**src/rtl/output_sram_write_arbiter_pkg.sv**
```systemverilog
// Shared types and sizing for the bank-to-output-SRAM write path.
// Latency: n/a (declarations only).
// Backpressure: n/a (declarations only).
package output_sram_write_arbiter_pkg;

    localparam int NUM_BANKS_DEF = 4;
    localparam int FV_SIZE       = 8;
    localparam int MAX_FV_NUM    = 8;
    localparam int MAX_NODE_ID   = 16;
    localparam int ROW_BEATS     = MAX_FV_NUM / 2;

    localparam int NODE_W = $clog2(MAX_NODE_ID);
    localparam int ADDR_W = $clog2(MAX_NODE_ID * ROW_BEATS);
    // Beat counter must be able to hold ROW_BEATS itself to detect overflow.
    localparam int BCNT_W = $clog2(ROW_BEATS + 1);

    // One bank's request pulse plus its 2-element-per-beat FV stream.
    typedef struct packed {
        logic                        req;
        logic                        Grant_valid;
        logic                        sos;
        logic                        eos;
        logic [NODE_W-1:0]           nodeid;
        logic [1:0][FV_SIZE-1:0]     data;
    } Bank_Req2Req_Output_SRAM;

    typedef enum logic [1:0] {
        ST_IDLE  = 2'd0,
        ST_GRANT = 2'd1,
        ST_RECV  = 2'd2
    } arb_state_e;

    // Each node owns ROW_BEATS consecutive SRAM words.
    function automatic logic [ADDR_W-1:0] row_addr(input logic [NODE_W-1:0] nodeid,
                                                   input logic [BCNT_W-1:0] beat);
        row_addr = ADDR_W'(nodeid) * ADDR_W'(ROW_BEATS) + ADDR_W'(beat);
    endfunction

endpackage

```
**src/rtl/output_sram_write_arbiter_rr_arbiter.sv**
```systemverilog
// Round-robin pick: first set bit of pending, searching upward from rr_ptr.
// Latency: purely combinational.
// Backpressure: none; valid is low when nothing is pending.
module output_sram_write_arbiter_rr_arbiter #(
    parameter int N = 4
) (
    input  logic [N-1:0]         pending,
    input  logic [$clog2(N)-1:0] rr_ptr,
    output logic [N-1:0]         winner,
    output logic                 valid
);
    localparam int PW = $clog2(N);

    logic [PW-1:0] idx;

    // Walk the ring starting at rr_ptr; the first pending slot wins.
    always_comb begin
        winner = '0;
        valid  = 1'b0;
        idx    = '0;
        for (int k = 0; k < N; k++) begin
            idx = PW'((int'(rr_ptr) + k) % N);
            if (!valid && pending[idx]) begin
                winner[idx] = 1'b1;
                valid       = 1'b1;
            end
        end
    end

endmodule

```
**src/rtl/output_sram_write_arbiter.sv**
```systemverilog
// Queues bank FV requests, grants one bank at a time round-robin, writes its beats to SRAM.
// Latency: SRAM write and wr_done registered 1 cycle after the beat; >=1 idle cycle between FVs.
// Backpressure: banks stall by dropping Grant_valid; no timeout, requests are latched until granted.
module output_sram_write_arbiter
    import output_sram_write_arbiter_pkg::*;
#(
    parameter int NUM_BANKS = NUM_BANKS_DEF
) (
    input  logic                                   clk,
    input  logic                                   reset,
    input  Bank_Req2Req_Output_SRAM [NUM_BANKS-1:0] bank_pkt,
    output logic [NUM_BANKS-1:0]                   req_grant,
    output logic                                   sram_wen,
    output logic [ADDR_W-1:0]                      sram_waddr,
    output logic [2*FV_SIZE-1:0]                   sram_wdata,
    output logic                                   wr_done,
    output logic [NODE_W-1:0]                      wr_done_nodeid,
    output logic                                   overflow_err,
    output logic                                   busy
);
    localparam int PW = $clog2(NUM_BANKS);

    arb_state_e               state, state_nxt;
    logic [NUM_BANKS-1:0]     pending;
    logic [NUM_BANKS-1:0]     req_vec;
    logic [NUM_BANKS-1:0]     unused_sos;
    logic [NUM_BANKS-1:0]     arb_winner;
    logic                     arb_valid;
    logic [PW-1:0]            arb_idx;
    logic [PW-1:0]            rr_ptr;
    logic [PW-1:0]            win_idx;
    logic [NODE_W-1:0]        node_q;
    logic [BCNT_W-1:0]        beat_cnt;

    logic                     sel_vld;
    logic                     sel_eos;
    logic [NODE_W-1:0]        sel_node;
    logic [2*FV_SIZE-1:0]     sel_data;

    logic                     do_write;
    logic                     ovf_beat;
    logic                     last_beat;
    logic [ADDR_W-1:0]        wr_addr;
    logic [NUM_BANKS-1:0]     clr_mask;

    // Split the request pulses out of the bank packets; sos is informational only.
    always_comb begin
        req_vec    = '0;
        unused_sos = '0;
        for (int i = 0; i < NUM_BANKS; i++) begin
            req_vec[i]    = bank_pkt[i].req;
            unused_sos[i] = bank_pkt[i].sos;
        end
    end

    // Only the granted bank's stream is observed.
    assign sel_vld  = bank_pkt[win_idx].Grant_valid;
    assign sel_eos  = bank_pkt[win_idx].eos;
    assign sel_node = bank_pkt[win_idx].nodeid;
    assign sel_data = {bank_pkt[win_idx].data[1], bank_pkt[win_idx].data[0]};

    output_sram_write_arbiter_rr_arbiter #(
        .N (NUM_BANKS)
    ) u_rr_arbiter (
        .pending (pending),
        .rr_ptr  (rr_ptr),
        .winner  (arb_winner),
        .valid   (arb_valid)
    );

    // One-hot winner to index for the granted-bank mux.
    always_comb begin
        arb_idx = '0;
        for (int i = 0; i < NUM_BANKS; i++) begin
            if (arb_winner[i]) begin
                arb_idx = PW'(i);
            end
        end
    end

    // FSM state register.
    always_ff @(posedge clk) begin
        if (reset) begin
            state <= ST_IDLE;
        end else begin
            state <= state_nxt;
        end
    end

    // Next state and per-beat write decisions.
    always_comb begin
        state_nxt = state;
        do_write  = 1'b0;
        ovf_beat  = 1'b0;
        last_beat = 1'b0;
        wr_addr   = '0;
        clr_mask  = '0;
        case (state)
            ST_IDLE: begin
                if (arb_valid) begin
                    state_nxt = ST_GRANT;
                end
            end
            ST_GRANT: begin
                // The bank answers the grant in the same cycle with its first beat.
                if (sel_vld) begin
                    do_write  = 1'b1;
                    last_beat = sel_eos;
                    wr_addr   = row_addr(sel_node, BCNT_W'(0));
                    clr_mask  = req_grant;
                    state_nxt = sel_eos ? ST_IDLE : ST_RECV;
                end else begin
                    // No answer: leave pending set so the bank is tried again.
                    state_nxt = ST_IDLE;
                end
            end
            ST_RECV: begin
                if (sel_vld) begin
                    ovf_beat  = (beat_cnt == BCNT_W'(ROW_BEATS));
                    do_write  = !ovf_beat;
                    last_beat = sel_eos;
                    wr_addr   = row_addr(node_q, beat_cnt);
                    if (sel_eos) begin
                        state_nxt = ST_IDLE;
                    end
                end
            end
            default: begin
                state_nxt = ST_IDLE;
            end
        endcase
    end

    // Request latch: a new pulse in the grant cycle re-sets the bit (set wins).
    always_ff @(posedge clk) begin
        if (reset) begin
            pending <= '0;
        end else begin
            pending <= (pending & ~clr_mask) | req_vec;
        end
    end

    // Grant decode, winner/node capture, beat counter and round-robin pointer.
    always_ff @(posedge clk) begin
        if (reset) begin
            req_grant <= '0;
            win_idx   <= '0;
            node_q    <= '0;
            beat_cnt  <= '0;
            rr_ptr    <= '0;
        end else begin
            req_grant <= (state == ST_IDLE && arb_valid) ? arb_winner : '0;
            if (state == ST_IDLE && arb_valid) begin
                win_idx <= arb_idx;
            end
            if (state == ST_GRANT && sel_vld) begin
                node_q   <= sel_node;
                beat_cnt <= BCNT_W'(1);
            end else if (state == ST_RECV && do_write) begin
                beat_cnt <= beat_cnt + BCNT_W'(1);
            end
            if (last_beat) begin
                rr_ptr <= PW'((int'(win_idx) + 1) % NUM_BANKS);
            end
        end
    end

    // Registered SRAM write port, completion pulse and sticky overflow flag.
    always_ff @(posedge clk) begin
        if (reset) begin
            sram_wen       <= 1'b0;
            sram_waddr     <= '0;
            sram_wdata     <= '0;
            wr_done        <= 1'b0;
            wr_done_nodeid <= '0;
            overflow_err   <= 1'b0;
        end else begin
            sram_wen <= do_write;
            if (do_write) begin
                sram_waddr <= wr_addr;
                sram_wdata <= sel_data;
            end
            wr_done <= last_beat;
            if (last_beat) begin
                wr_done_nodeid <= (state == ST_GRANT) ? sel_node : node_q;
            end
            if (ovf_beat) begin
                overflow_err <= 1'b1;
            end
        end
    end

    assign busy = (state != ST_IDLE) || (|pending);

endmodule

```
**config.mk**
```make
export PLATFORM = asap7
export DESIGN_NAME = output_sram_write_arbiter
export DESIGN_NICKNAME = d
export VERILOG_FILES = /design/src/rtl/output_sram_write_arbiter_pkg.sv /design/src/rtl/output_sram_write_arbiter_rr_arbiter.sv /design/src/rtl/output_sram_write_arbiter.sv
export SDC_FILE = /design/constraint.sdc
export NUM_CORES = 1
export LEC_CHECK = 0
export BUFFER_PORTS_ARGS = -buffer_cell BUFx2_ASAP7_75t_R
export CORE_UTILIZATION = 52
export CORNER = BC
export CTS_CLUSTER_SIZE = 24
export DETAILED_ROUTE_END_ITERATION = 6
export HOLD_SLACK_MARGIN = 2.0
export PLACE_DENSITY = 0.86
export SLEW_MARGIN = 10
export SYNTH_ARGS = -nofsm -noshare
export SYNTH_HDL_FRONTEND = slang
export SYNTH_HIERARCHICAL = 1
export SYNTH_MINIMUM_KEEP_SIZE = 0
export SYNTH_SLANG_ARGS = --single-unit
```
**constraint.sdc**
```tcl
# times in ps, capacitances in fF
create_clock -name clk -period 280 [get_ports clk]
set_clock_uncertainty 10 [all_clocks]
set_input_delay 14 -clock clk [delete_from_list [all_inputs] [get_ports clk]]
set_output_delay 14 -clock clk [all_outputs]
set_load 5 [all_outputs]
```
==> results of run 1 <==
worst reg2reg max path: stages (launching register included):
cell and delay, ps:
DFFHQNx1 58, INVx2 19, NAND2x1 37, AOI211x1 26
BUFx6f 25, OA211x2 46, AOI211x1 11
layer usage:
metal | vias up | global-route usage
M3 | 250 | 0.178
M6 | 0 | 0
M1 | 1635 | -
M4 | 49 | 0.0710
M5 | 0 | 0.0280
M7 | - | 0
M2 | 1932 | 0.178
cells in the final DEF, fill, tap and decap left out, drive strengths merged:
master	instances
AND2	13
AND3	7
AND4	1
AND5	1
AO21	12
AO211	2
AO32	3
AOI21	8
AOI211	5
AOI221	2
BUF	157
DFFHQN	50
INV	95
NAND2	56
NOR2	4
NOR3	1
OA21	14
OA211	69
OAI21	20
OAI22	3
OR2	6
OR3	7
OR4	1
OR5	2
XNOR2	5
XOR2	1
stage by stage:
step	std cells	area (um2)	hold WS (ps)	worst slack, ps	utilization
6_report	615	58.8	4.29	38.9	0.655
5_1_grt	615	58.8	2.83	30.2	0.655
4_1_cts	615	58.8	3.10	38.3	0.655
3_5_place_dp	591	56.9	21.4	43.7	0.633
3_3_place_gp	591	56.9	21.4	48.7	0.633
2_1_floorplan	417	47.7	9.59	62.4	-
cell families (layout without fill, tap and decap cells):
group | Yosys count | after routing | synth area share
buffers and inverters | 124 | 252 | 0.147
and+or+nand+nor | 99 | 99 | 0.185
xor gates and xnor gates | 6 | 6 | 0.0202
AOI/OAI and AO/OA | 138 | 138 | 0.342
DFF | 50 | 50 | 0.305
cell usage after synthesis:
master,number,share of area
NAND2x1,56,0.10
AOI211x1,5,0.018
BUFx12f,1,0.0055
OR5x1,2,0.0049
BUFx2,19,0.029
AND5x1,1,0.0024
AND3x1,7,0.013
AND2x2,13,0.024
INVx2,1,0.0012
DFFHQNx1,50,0.31
BUFx6f,6,0.018
OR2x2,6,0.011
NOR3x1,1,0.0034
INVx1,93,0.085
AO32x1,3,0.0073
OA21x2,14,0.030
AOI221x1,2,0.0086
OAI21x1,20,0.049
XNOR2x2,5,0.017
OR4x1,1,0.0021
OR3x1,7,0.013
BUFx3,2,0.0037
INVx3,1,0.0015
NOR2x1,4,0.0073
OAI22x1,3,0.0092
BUFx4f,1,0.0024
AND4x1,1,0.0021
AO211x2,2,0.0098
XOR2x2,1,0.0034
AOI21x1,8,0.020
OA211x2,69,0.17
AO21x1,12,0.022
final timing paths:
| kind | end |
|---|---|
| setup reg to reg | sram_waddr[5]$_SDFFE_PP0P_ |
| hold / removal | node_q[3]$_SDFFE_PP0P_ |
| hold reg to reg | sram_waddr[5]$_SDFFE_PP0P_ |
| setup / recovery | sram_waddr[5]$_SDFFE_PP0P_ |
repair_timing:
item | 4_1_cts | 5_1_grt
setup buffers | 0 | 0
hold endpoints to repair | 13 | 0
endpoints found under the setup margin | 0 | 0
hold buffers | 16 | 0
sequential cells by signal, indices dropped and copies added (netlist names), 2 cells and up:
name            flops
state               2
beat_cnt            3
sram_wdata         16
req_grant           4
sram_waddr          6
wr_done_nodeid      4
rr_ptr              2
pending             4
win_idx             2
node_q              4
where the power goes:
part	total (mW)	internal, mW	switching, mW
sequential	0.346	0.323	0.0229
clock	0.146	0.0618	0.0846
combinational	0.410	0.191	0.219
total	0.902	0.576	0.326
area by class of cell:
cell class / instances / area [um2]
Clock buffer: 8 / 0.787
Fill cell: 503 / 31.0
Inverter: 95 / 4.20
Multi-Input combinational cell: 243 / 26.1
Sequential cell: 50 / 14.6
Tap cell: 70 / 2.04
Timing Repair Buffer: 149 / 11.1
==> reports/metrics.yaml, run 1 <==
global_route:
  grt-ovfl-total: 0
  grt_pass1_wl_um: 1660
  grt_usage: 0.0924
  grt_max_degree: 66
  grt_pass1_vias: 3820
drt:
  drt_iter0_drc: 106
  wl_per_cell_um: 1.62
  wl_m4_um: 157
  viasPerCell: 6.29
  routed-via-count: 3866
  drt-m2-wl_um: 344
  postRouteAntennaNets: 0
  routed_wl_um: 997
  top_layer_used: "M5"
  wl_m3_um: 448
  drc: 0
  drt_first_pass_iters: 3
worst_setup_path:
  crit_start: "state[0]$_SDFFE_PP0P_"
  cp-end-kind: "flop"
  critPathBufInv: 2
  cp_slowest_cell: "DFFHQNx1"
  rr_worst_depth: 6
  cp.required_ps: 300
  arrival_ps: 261
  crit_family: "compound AO/OA/AOI/OAI gates"
  r2r_start: "state[0]$_SDFFE_PP0P_"
  slowest_delay_ps: 58
  cp.depth: 6
  cpMostUsedCell: "AOI211x1"
  path_class: "reg -> reg"
  critPathLaunchType: "flop"
  cp_max_fo: 37
  path_cells: "INVx2 -> NAND2x1 -> AOI211x1 -> BUFx6f -> OA211x2 -> AOI211x1"
  reg2reg_slack_ps: 39
place:
  dp_hpwl_um: 798
  place_congestion: 0.587
  io_buffer_count: 127
cts:
  post_cts_resized: 0
  cts_buffer_depth: 2
  cts_root_buf: "BUFx2"
  cts_buffers: 5
  path_clk_slew_ps: 32
  clock_sinks: 50
  clock_latency_ps: 41
  cts_tree: "done"
  htreeDepth: 2
floorplanning:
  dieArea_um2: 134
  initial_core_util: 0.531
  die_w_um: 11.6
  ios: 132
  rows: 35
  coreArea_um2: 89.8
  die_h_um: 11.6
final_layout:
  drive_above_1_share: 0.495
  area_delta_synth_final_pct: 23.2
  insertedDiodeCount: 0
  layout.nets: 642
yosys:
  yosysWarnings: 33
  syn_area_per_cell_um2: 0.114
  synth_cell_type_count: 32
  postSynthCellCount: 417
  yosysSeqAreaShare: 0.305
  syn-num-nets: 515
  ys_ff_latch: 50
  netlist_area_um2: 47.7
sta:
  hold_violations: 0
  max_freq_mhz: 4150
  fin_crit_sh: 0.861
  finalSetupViolations: 0
  min_period_ps: 241
  report.final.slew_viol_count: 0
  fin_tns_setup_ps: 0
  tightest_slew_ps: 96.9
  slew_headroom: 0.697
  rsz0062_at_grt: "no"
run_status:
  status: "finished, final reports clean"
power_and_ir_drop:
  power_per_cell_area_nw_per_um2: 15300
  p_leak_nw: 36.0
  power_uw: 902
  irDropWorstVdd_uv: 4010
hold_path:
  min_from: "bank_pkt[19]"
  hold_path_depth: 5
  hp-class: "in -> reg"
run:
  drv_cap: 0
Power figures use the tool's default switching activity.
==> inputs of run 2 (changes only) <==
--- a/config.mk
+++ b/config.mk
@@ -5,8 +5,9 @@
 export SDC_FILE = /design/constraint.sdc
 export NUM_CORES = 1
 export LEC_CHECK = 0
+export ABC_AREA = 1
 export BUFFER_PORTS_ARGS = -buffer_cell BUFx2_ASAP7_75t_R
-export CORE_UTILIZATION = 52
+export CORE_UTILIZATION = 54
 export CORNER = BC
 export CTS_CLUSTER_SIZE = 24
 export DETAILED_ROUTE_END_ITERATION = 6
==> reports/metrics.yaml, run 2 <==
run_status:
  status: "finished, final reports clean"
power_and_ir_drop:
  p_int_uw: 979  # +70%
  p_leak_nw: 46.4  # +29%
  switchingPower_uw: 871  # +170%
  seq_power_share: 0.236  # -0.147
  comb_power_share: 0.678  # +0.224
  irDropWorstVdd_uv: 10200  # +150%
  sw_frac_of_total: 0.471  # +0.109
  clock_power_share: 0.086  # -0.076
  power_per_cell_area_nw_per_um2: 24600  # +60%
final_layout:
  layout.nets: 792  # +23%
  num-fill-cells: 550  # +9.3%
  insertedDiodeCount: 0  # unchanged
  largest_reg_flops: 16  # unchanged
  stdcell_count: 770  # +25%
  largest-register: "sram_wdata"
  area_delta_synth_final_pct: 26.2
  largestRegisters: "sram_wdata x16, sram_waddr x6"
  drive_above_1_share: 0.493  # -0.00262
  final_cell_mix: "BUFx2, INVx1, OAI21x1"
  finalInstanceArea_um2: 75.2  # +28%
  final_common_cell: "BUFx2"
place:
  place_congestion: 0.546  # -7.0%
  placedInstanceArea_um2: 69.5  # +22%
  place_inst: 696  # +18%
  io_buffer_count: 127  # unchanged
  dp_hpwl_um: 966  # +21%
yosys:
  synthTopCellsByArea: "DFFHQNx1, NOR2x2, OAI21x1, AOI21x1, NAND2x1"
  postSynthCellCount: 507  # +22%
  syn-num-nets: 605  # +17%
  synthTopCellsByCount: "INVx1, OAI21x1, DFFHQNx1"
  ys.flop_type: "DFFHQNx1"
  netlist_area_um2: 59.6  # +25%
  ys_ff_latch: 50  # unchanged
  yosysMostFrequentCell: "INVx1"
  yosysTopAreaCell: "DFFHQNx1"
  synthArstFlopShare: 0  # unchanged
  yosysSeqAreaShare: 0.244  # -0.0609
  synth_cell_type_count: 36  # +13%
  yosysWarnings: 33  # unchanged
  synth_top_area_frac: 0.244  # -0.0609
  syn_area_per_cell_um2: 0.118  # +2.7%
cts:
  post_cts_resized: 0  # unchanged
  clock_sinks: 50  # unchanged
  cts_buffer_depth: 2  # unchanged
  path_clk_slew_ps: 35  # +3 ps
  htreeDepth: 2  # unchanged
  cts_root_buf: "BUFx2"
  cts_tree: "done"
  cts_buffers: 5  # unchanged
  clock_latency_ps: 44  # +2 ps
drt:
  postRouteAntennaNets: 0  # unchanged
  drc: 0  # unchanged
  drt_iter0_drc: 106  # unchanged
  wl_per_cell_um: 1.61  # -0.82%
  routed-via-count: 4747  # +23%
  drt_first_pass_iters: 2  # -1
  routed_wl_um: 1240  # +24%
  viasPerCell: 6.16  # -1.9%
sta:
  tightest_slew_ps: 96.8  # -0.125 ps
  max_freq_mhz: 3780  # -8.9%
  report.final.slew_viol_count: 0  # unchanged
  finalSetupViolations: 0  # unchanged
  rsz0062_at_grt: "no"
  fin_crit_sh: 0.945  # +0.0842
  fin_tns_setup_ps: 0  # unchanged
  slew_headroom: 0.698  # about the same
  hold_violations: 0  # unchanged
  min_period_ps: 265  # +23.6 ps
floorplanning:
  ios: 132  # unchanged
  coreArea_um2: 107  # +20%
  die_w_um: 12.5  # +8.0%
  initial_core_util: 0.555  # +0.0233
  die_h_um: 12.5  # +8.0%
  dieArea_um2: 156  # +17%
  rows: 38  # +8.6%
global_route:
  grt-ovfl-total: 0  # unchanged
  grt_max_degree: 55  # -17%
  grt_pass1_vias: 4875  # +28%
  grt_usage: 0.101  # +0.00862
  grt_pass1_wl_um: 2050  # +24%
worst_setup_path:
  cp_max_fo: 7  # -81%
  arrival_ps: 289  # +28 ps
  cp-end-kind: "flop"
  cp.required_ps: 304  # +5 ps
  path_class: "reg -> reg"
  critPathLaunchType: "flop"
hold_path:
  hp-class: "in -> reg"
run:
  drv_cap: 0  # unchanged
## run 2: cell types whose count changed in the layout (fill, tap and decap cells not counted), moves of 22 or more
cell / previous run / this run
BUFx2: 149 / 199
NOR2x1: 4 / 34
NOR2x2: 0 / 44
AOI21x1: 8 / 30
OA211x2: 69 / 1
OAI21x1: 20 / 54
## run 2: final timing paths
kind	from	endpoint	depth (start not counted)	slack [ps]
setup / recovery	rr_ptr[0]$_SDFFE_PP0P_	win_idx[0]$_SDFFE_PP0P_	10	15
hold / removal	bank_pkt[53]	sram_wdata[5]$_SDFFE_PP0P_	5	4
setup reg to reg	rr_ptr[0]$_SDFFE_PP0P_	win_idx[0]$_SDFFE_PP0P_	10	15
hold reg to reg	node_q[1]$_SDFFE_PP0P_	node_q[1]$_SDFFE_PP0P_	1	28
## run 2: repair_timing
| item | 4_1_cts | 5_1_grt |
|---|---|---|
| endpoints found under the hold margin | 32 | 4 |
| setup buffers | 0 | 0 |
| hold buffers | 60 | 7 |
## run 2: cell type report
class / instances / area, um2 / share of cell area
Timing Repair Buffer: 206 / 15.4 / 0.204
Tap cell: 76 / 2.22 / 0.0295
Multi-Input combinational cell: 348 / 38.4 / 0.511
Sequential cell: 50 / 14.6 / 0.194
Inverter: 83 / 3.82 / 0.0508
Clock buffer: 7 / 0.831 / 0.0110
## run 2: critical path, cell delays in order (launching register included)
cell	delay, ps
DFFHQNx1	40
INVx1	23
INVx2	19
NOR2x1	15
NOR2x1	13
AND2x2	17
AO21x1	29
OR4x1	35
AND3x1	27
INVx1	10
OA21x2	16
## run 2: power groups by stage
stage          combinational [mW]  sequential [mW]  clock, mW
2_1_floorplan                1.08            0.442          0
3_3_place_gp                 1.17            0.448          0
3_5_place_dp                 1.19            0.449          0
4_1_cts                      1.24            0.437      0.161
5_1_grt                      1.30            0.441      0.168
6_report                     1.25            0.437      0.160
## run 2: metrics by stage
stage / total power [mW] / worst slack, ps / utilization / hold slack [ps]
detailed placement: 1.64 / 18.5 / 0.647 / 18.7
global route: 1.91 / 4.87 / 0.700 / 2.26
global placement: 1.62 / 22.1 / 0.647 / 18.3
floorplan: 1.52 / 33.6 / - / 5.73
CTS: 1.84 / 16.3 / 0.695 / 2.09
finish: 1.85 / 15.3 / 0.700 / 3.66
## run 2: routing by layer
metal | wire (um) | global-route usage | share of wire
M2 | 400 | 0.192 | 0.32
M3 | 642 | 0.221 | 0.52
M4 | 118 | 0.0401 | 0.095
M5 | 76 | 0.0372 | 0.061
M6 | 0 | 0 | 0
M7 | 0 | 0 | 0
## run 2: kinds of logic (layout without fill, tap and decap cells)
| family | after synthesis | count (layout) | synth area share |
|---|---|---|---|
| xor gates and xnor gates | 6 | 6 | 0.0164 |
| AOI/OAI and AO/OA | 158 | 158 | 0.296 |
| buffers and inverters | 109 | 296 | 0.111 |
| and+or+nand+nor | 184 | 184 | 0.332 |
| DFF | 50 | 50 | 0.244 |
==> inputs of run 3 (changes only) <==
--- a/config.mk
+++ b/config.mk
@@ -12,7 +12,8 @@
 export CTS_CLUSTER_SIZE = 24
 export DETAILED_ROUTE_END_ITERATION = 6
 export HOLD_SLACK_MARGIN = 2.0
-export PLACE_DENSITY = 0.86
+export MAX_ROUTING_LAYER = M5
+export PLACE_DENSITY = 0.9
 export SLEW_MARGIN = 10
 export SYNTH_ARGS = -nofsm -noshare
 export SYNTH_HDL_FRONTEND = slang
==> reports/metrics.yaml, run 3 (synthesis gave the netlist of run 2 again) <==
run:
  drv_cap: 0  # unchanged
sta:
  whs_ps: 3.41  # -0.246 ps
  max_freq_mhz: 3670  # -2.9%
  report.final.slew_viol_count: 0  # unchanged
  slew_headroom: 0.691  # -0.00659
  rsz0062_at_grt: "no"
  finalSetupViolations: 0  # unchanged
  fin_tns_setup_ps: 0  # unchanged
  tightest_slew_ps: 98.9  # +2.11 ps
  hold_violations: 0  # unchanged
  min_period_ps: 273  # +8.03 ps
  fin_crit_sh: 0.974  # +0.0287
  worst_slack_ps: 7.25  # -8.03 ps
final_layout:
  drive_above_1_share: 0.491  # -0.00147
  largest_reg_flops: 16  # unchanged
  area_delta_synth_final_pct: 25.7
  final_cell_mix: "BUFx2, INVx1, OAI21x1"
  largestRegisters: "sram_wdata x16, sram_waddr x6"
  multi_input_area_um2: 38.4  # unchanged
  register_area_um2: 14.6  # unchanged
  largest-register: "sram_wdata"
  num-fill-cells: 517  # -6.0%
  insertedDiodeCount: 0  # unchanged
  layout.nets: 790  # -0.25%
  final_common_cell: "BUFx2"
hold_path:
  hp-class: "in -> reg"
  min_from: "bank_pkt[94]"
  whs_endpoint: "state[1]$_SDFFE_PP0P_"
  hold_path_depth: 5  # unchanged
drt:
  wl_per_cell_um: 1.67  # +4.0%
  drc: 0  # unchanged
  drt_first_pass_iters: 4  # +2
  wl_m4_um: 101  # -14%
  drt-m2-wl_um: 416  # +4.0%
  wl_m3_um: 686  # +6.9%
  viasPerCell: 6.24  # +1.1%
  postRouteAntennaNets: 0  # unchanged
  drt_iter0_drc: 33  # -69%
  routed_wl_um: 1280  # +3.7%
  routed-via-count: 4789  # +0.88%
cts:
  cts_root_buf: "BUFx2"
  path_clk_slew_ps: 35  # about the same
  clock_latency_ps: 43  # about the same
  cts_buffer_depth: 2  # unchanged
  cts_tree: "done"
  cts_buffers: 5  # unchanged
  clock_sinks: 50  # unchanged
  htreeDepth: 2  # unchanged
  cts_setup_buffers: 0  # unchanged
worst_setup_path:
  path_class: "reg -> reg"
  critPathBufInv: 2  # -1
  rr_worst_depth: 8  # -2
  path_cells: "BUFx6f -> OAI21x1 -> NOR2x2 -> OAI21x1 -> OAI21x1 -> INVx4 -> NOR2x2 -> NOR2x2"
  cp.required_ps: 303  # -2 ps
  cp_slowest_cell: "DFFHQNx1"
  slowest_delay_ps: 54  # +14 ps
  cp-end-kind: "flop"
  cp_max_fo: 34  # +27
  crit_family: "compound AO/OA/AOI/OAI gates"
  worstReg2RegEnd: "sram_wdata[14]$_SDFFE_PP0P_"
  critPathLaunchType: "flop"
  r2r_start: "win_idx[1]$_SDFFE_PP0P_"
  arrival_ps: 295  # +6 ps
  reg2reg_slack_ps: 7  # -8 ps
floorplanning:
  ios: 132  # unchanged
  die_h_um: 12.5  # unchanged
  dieArea_um2: 156  # unchanged
  rows: 38  # unchanged
  initial_core_util: 0.555  # unchanged
  coreArea_um2: 107  # unchanged
  die_w_um: 12.5  # unchanged
global_route:
  grt_pass1_wl_um: 2160  # +5.4%
  grt-ovfl-total: 0  # unchanged
  busiest_layer: "M3"
  grtUsagem2: 0.206  # +0.0141
  grt_usage: 0.139  # +0.0377
  grt_pass1_vias: 4991  # +2.4%
  grt_use_m3: 0.237  # +0.0162
  m4_usage: 0.0292  # -0.0109
  grt_max_degree: 35  # -36%
power_and_ir_drop:
  p_int_uw: 977  # -0.18%
  irDropWorstVdd_uv: 10200  # +0.30%
  switchingPower_uw: 876  # +0.58%
  seq_power_share: 0.238  # +0.002
  power_mw: 1.85  # +0.18%
  clock_power_share: 0.086  # about the same
  comb_power_share: 0.676  # -0.002
  power_per_cell_area_nw_per_um2: 24700  # +0.51%
  p_leak_nw: 46.1  # -0.46%
  sw_frac_of_total: 0.473  # +0.00189
place:
  dp_slack_ps: 20.4  # +1.92 ps
  io_buffer_count: 127  # unchanged
  place_congestion: 0.583  # +6.8%
  dp_hpwl_um: 982  # +1.7%
run_status:
  status: "finished, final reports clean"
## run 3: cell count changes in the layout (fill, tap and decap cells not counted), sizes merged
| cell | change |
|---|---|
| BUF | -2 |
## run 3: how the worst max path moves through the flow
| stage | slack [ps] | depth (start not counted) | end | startpoint |
|---|---|---|---|---|
| floorplan | 34 | 10 | win_idx[0]$_SDFFE_PP0P_ | rr_ptr[0]$_SDFFE_PP0P_ |
| global placement | 23 | 8 | sram_wdata[15]$_SDFFE_PP0P_ | win_idx[1]$_SDFFE_PP0P_ |
| detailed placement | 20 | 8 | sram_wdata[1]$_SDFFE_PP0P_ | win_idx[1]$_SDFFE_PP0P_ |
| CTS | 22 | 10 | win_idx[0]$_SDFFE_PP0P_ | rr_ptr[0]$_SDFFE_PP0P_ |
| global route | 4 | 8 | sram_wdata[11]$_SDFFE_PP0P_ | win_idx[1]$_SDFFE_PP0P_ |
| finish | 7 | 8 | sram_wdata[14]$_SDFFE_PP0P_ | win_idx[1]$_SDFFE_PP0P_ |
## run 3: worst min-delay path: cells and delay by family
| family | cells | cell delay (ps) |
|---|---|---|
| and+or+nand+nor | 2 | 25 |
| AOI/OAI and AO/OA | 2 | 19 |
| buffers and inverters | 1 | 12 |
## run 3: final cells by class
cell class / instances / area share
flip-flops and latches: 50 / 0.194
repair buffers: 204 / 0.202
well taps: 76 / 0.0296
multi-input cells: 348 / 0.512
clock buffers: 7 / 0.0111
inverters: 83 / 0.0509
## run 3: routing by layer
metal / share of wire / vias up
M7: 0 / -
M1: - / 1981
M4: 0.079 / 82
M3: 0.53 / 255
M2: 0.32 / 2471
M6: 0 / 0
M5: 0.062 / 0
## run 3: what timing repair did
action                    in CTS  in global routing
hold endpoints to repair      32                  3
gates resized for setup        0                  0
hold buffers                  59                  5
## run 3: power by group through the flow
stage / Sequential (mW) / Clock [mW] / Combinational [mW]
final: 0.441 / 0.160 / 1.25
after global routing: 0.445 / 0.168 / 1.30
after CTS: 0.440 / 0.160 / 1.24
after detailed placement: 0.452 / 0 / 1.19
after global placement: 0.451 / 0 / 1.17
after floorplan: 0.442 / 0 / 1.08
## run 3: through the flow
stage | cell area [um2] | cells | utilization
2_1_floorplan | 59.6 | 507 | -
3_3_place_gp | 69.5 | 697 | 0.647
3_5_place_dp | 69.5 | 697 | 0.647
4_1_cts | 74.6 | 763 | 0.694
5_1_grt | 75.0 | 768 | 0.698
6_report | 75.0 | 768 | 0.698
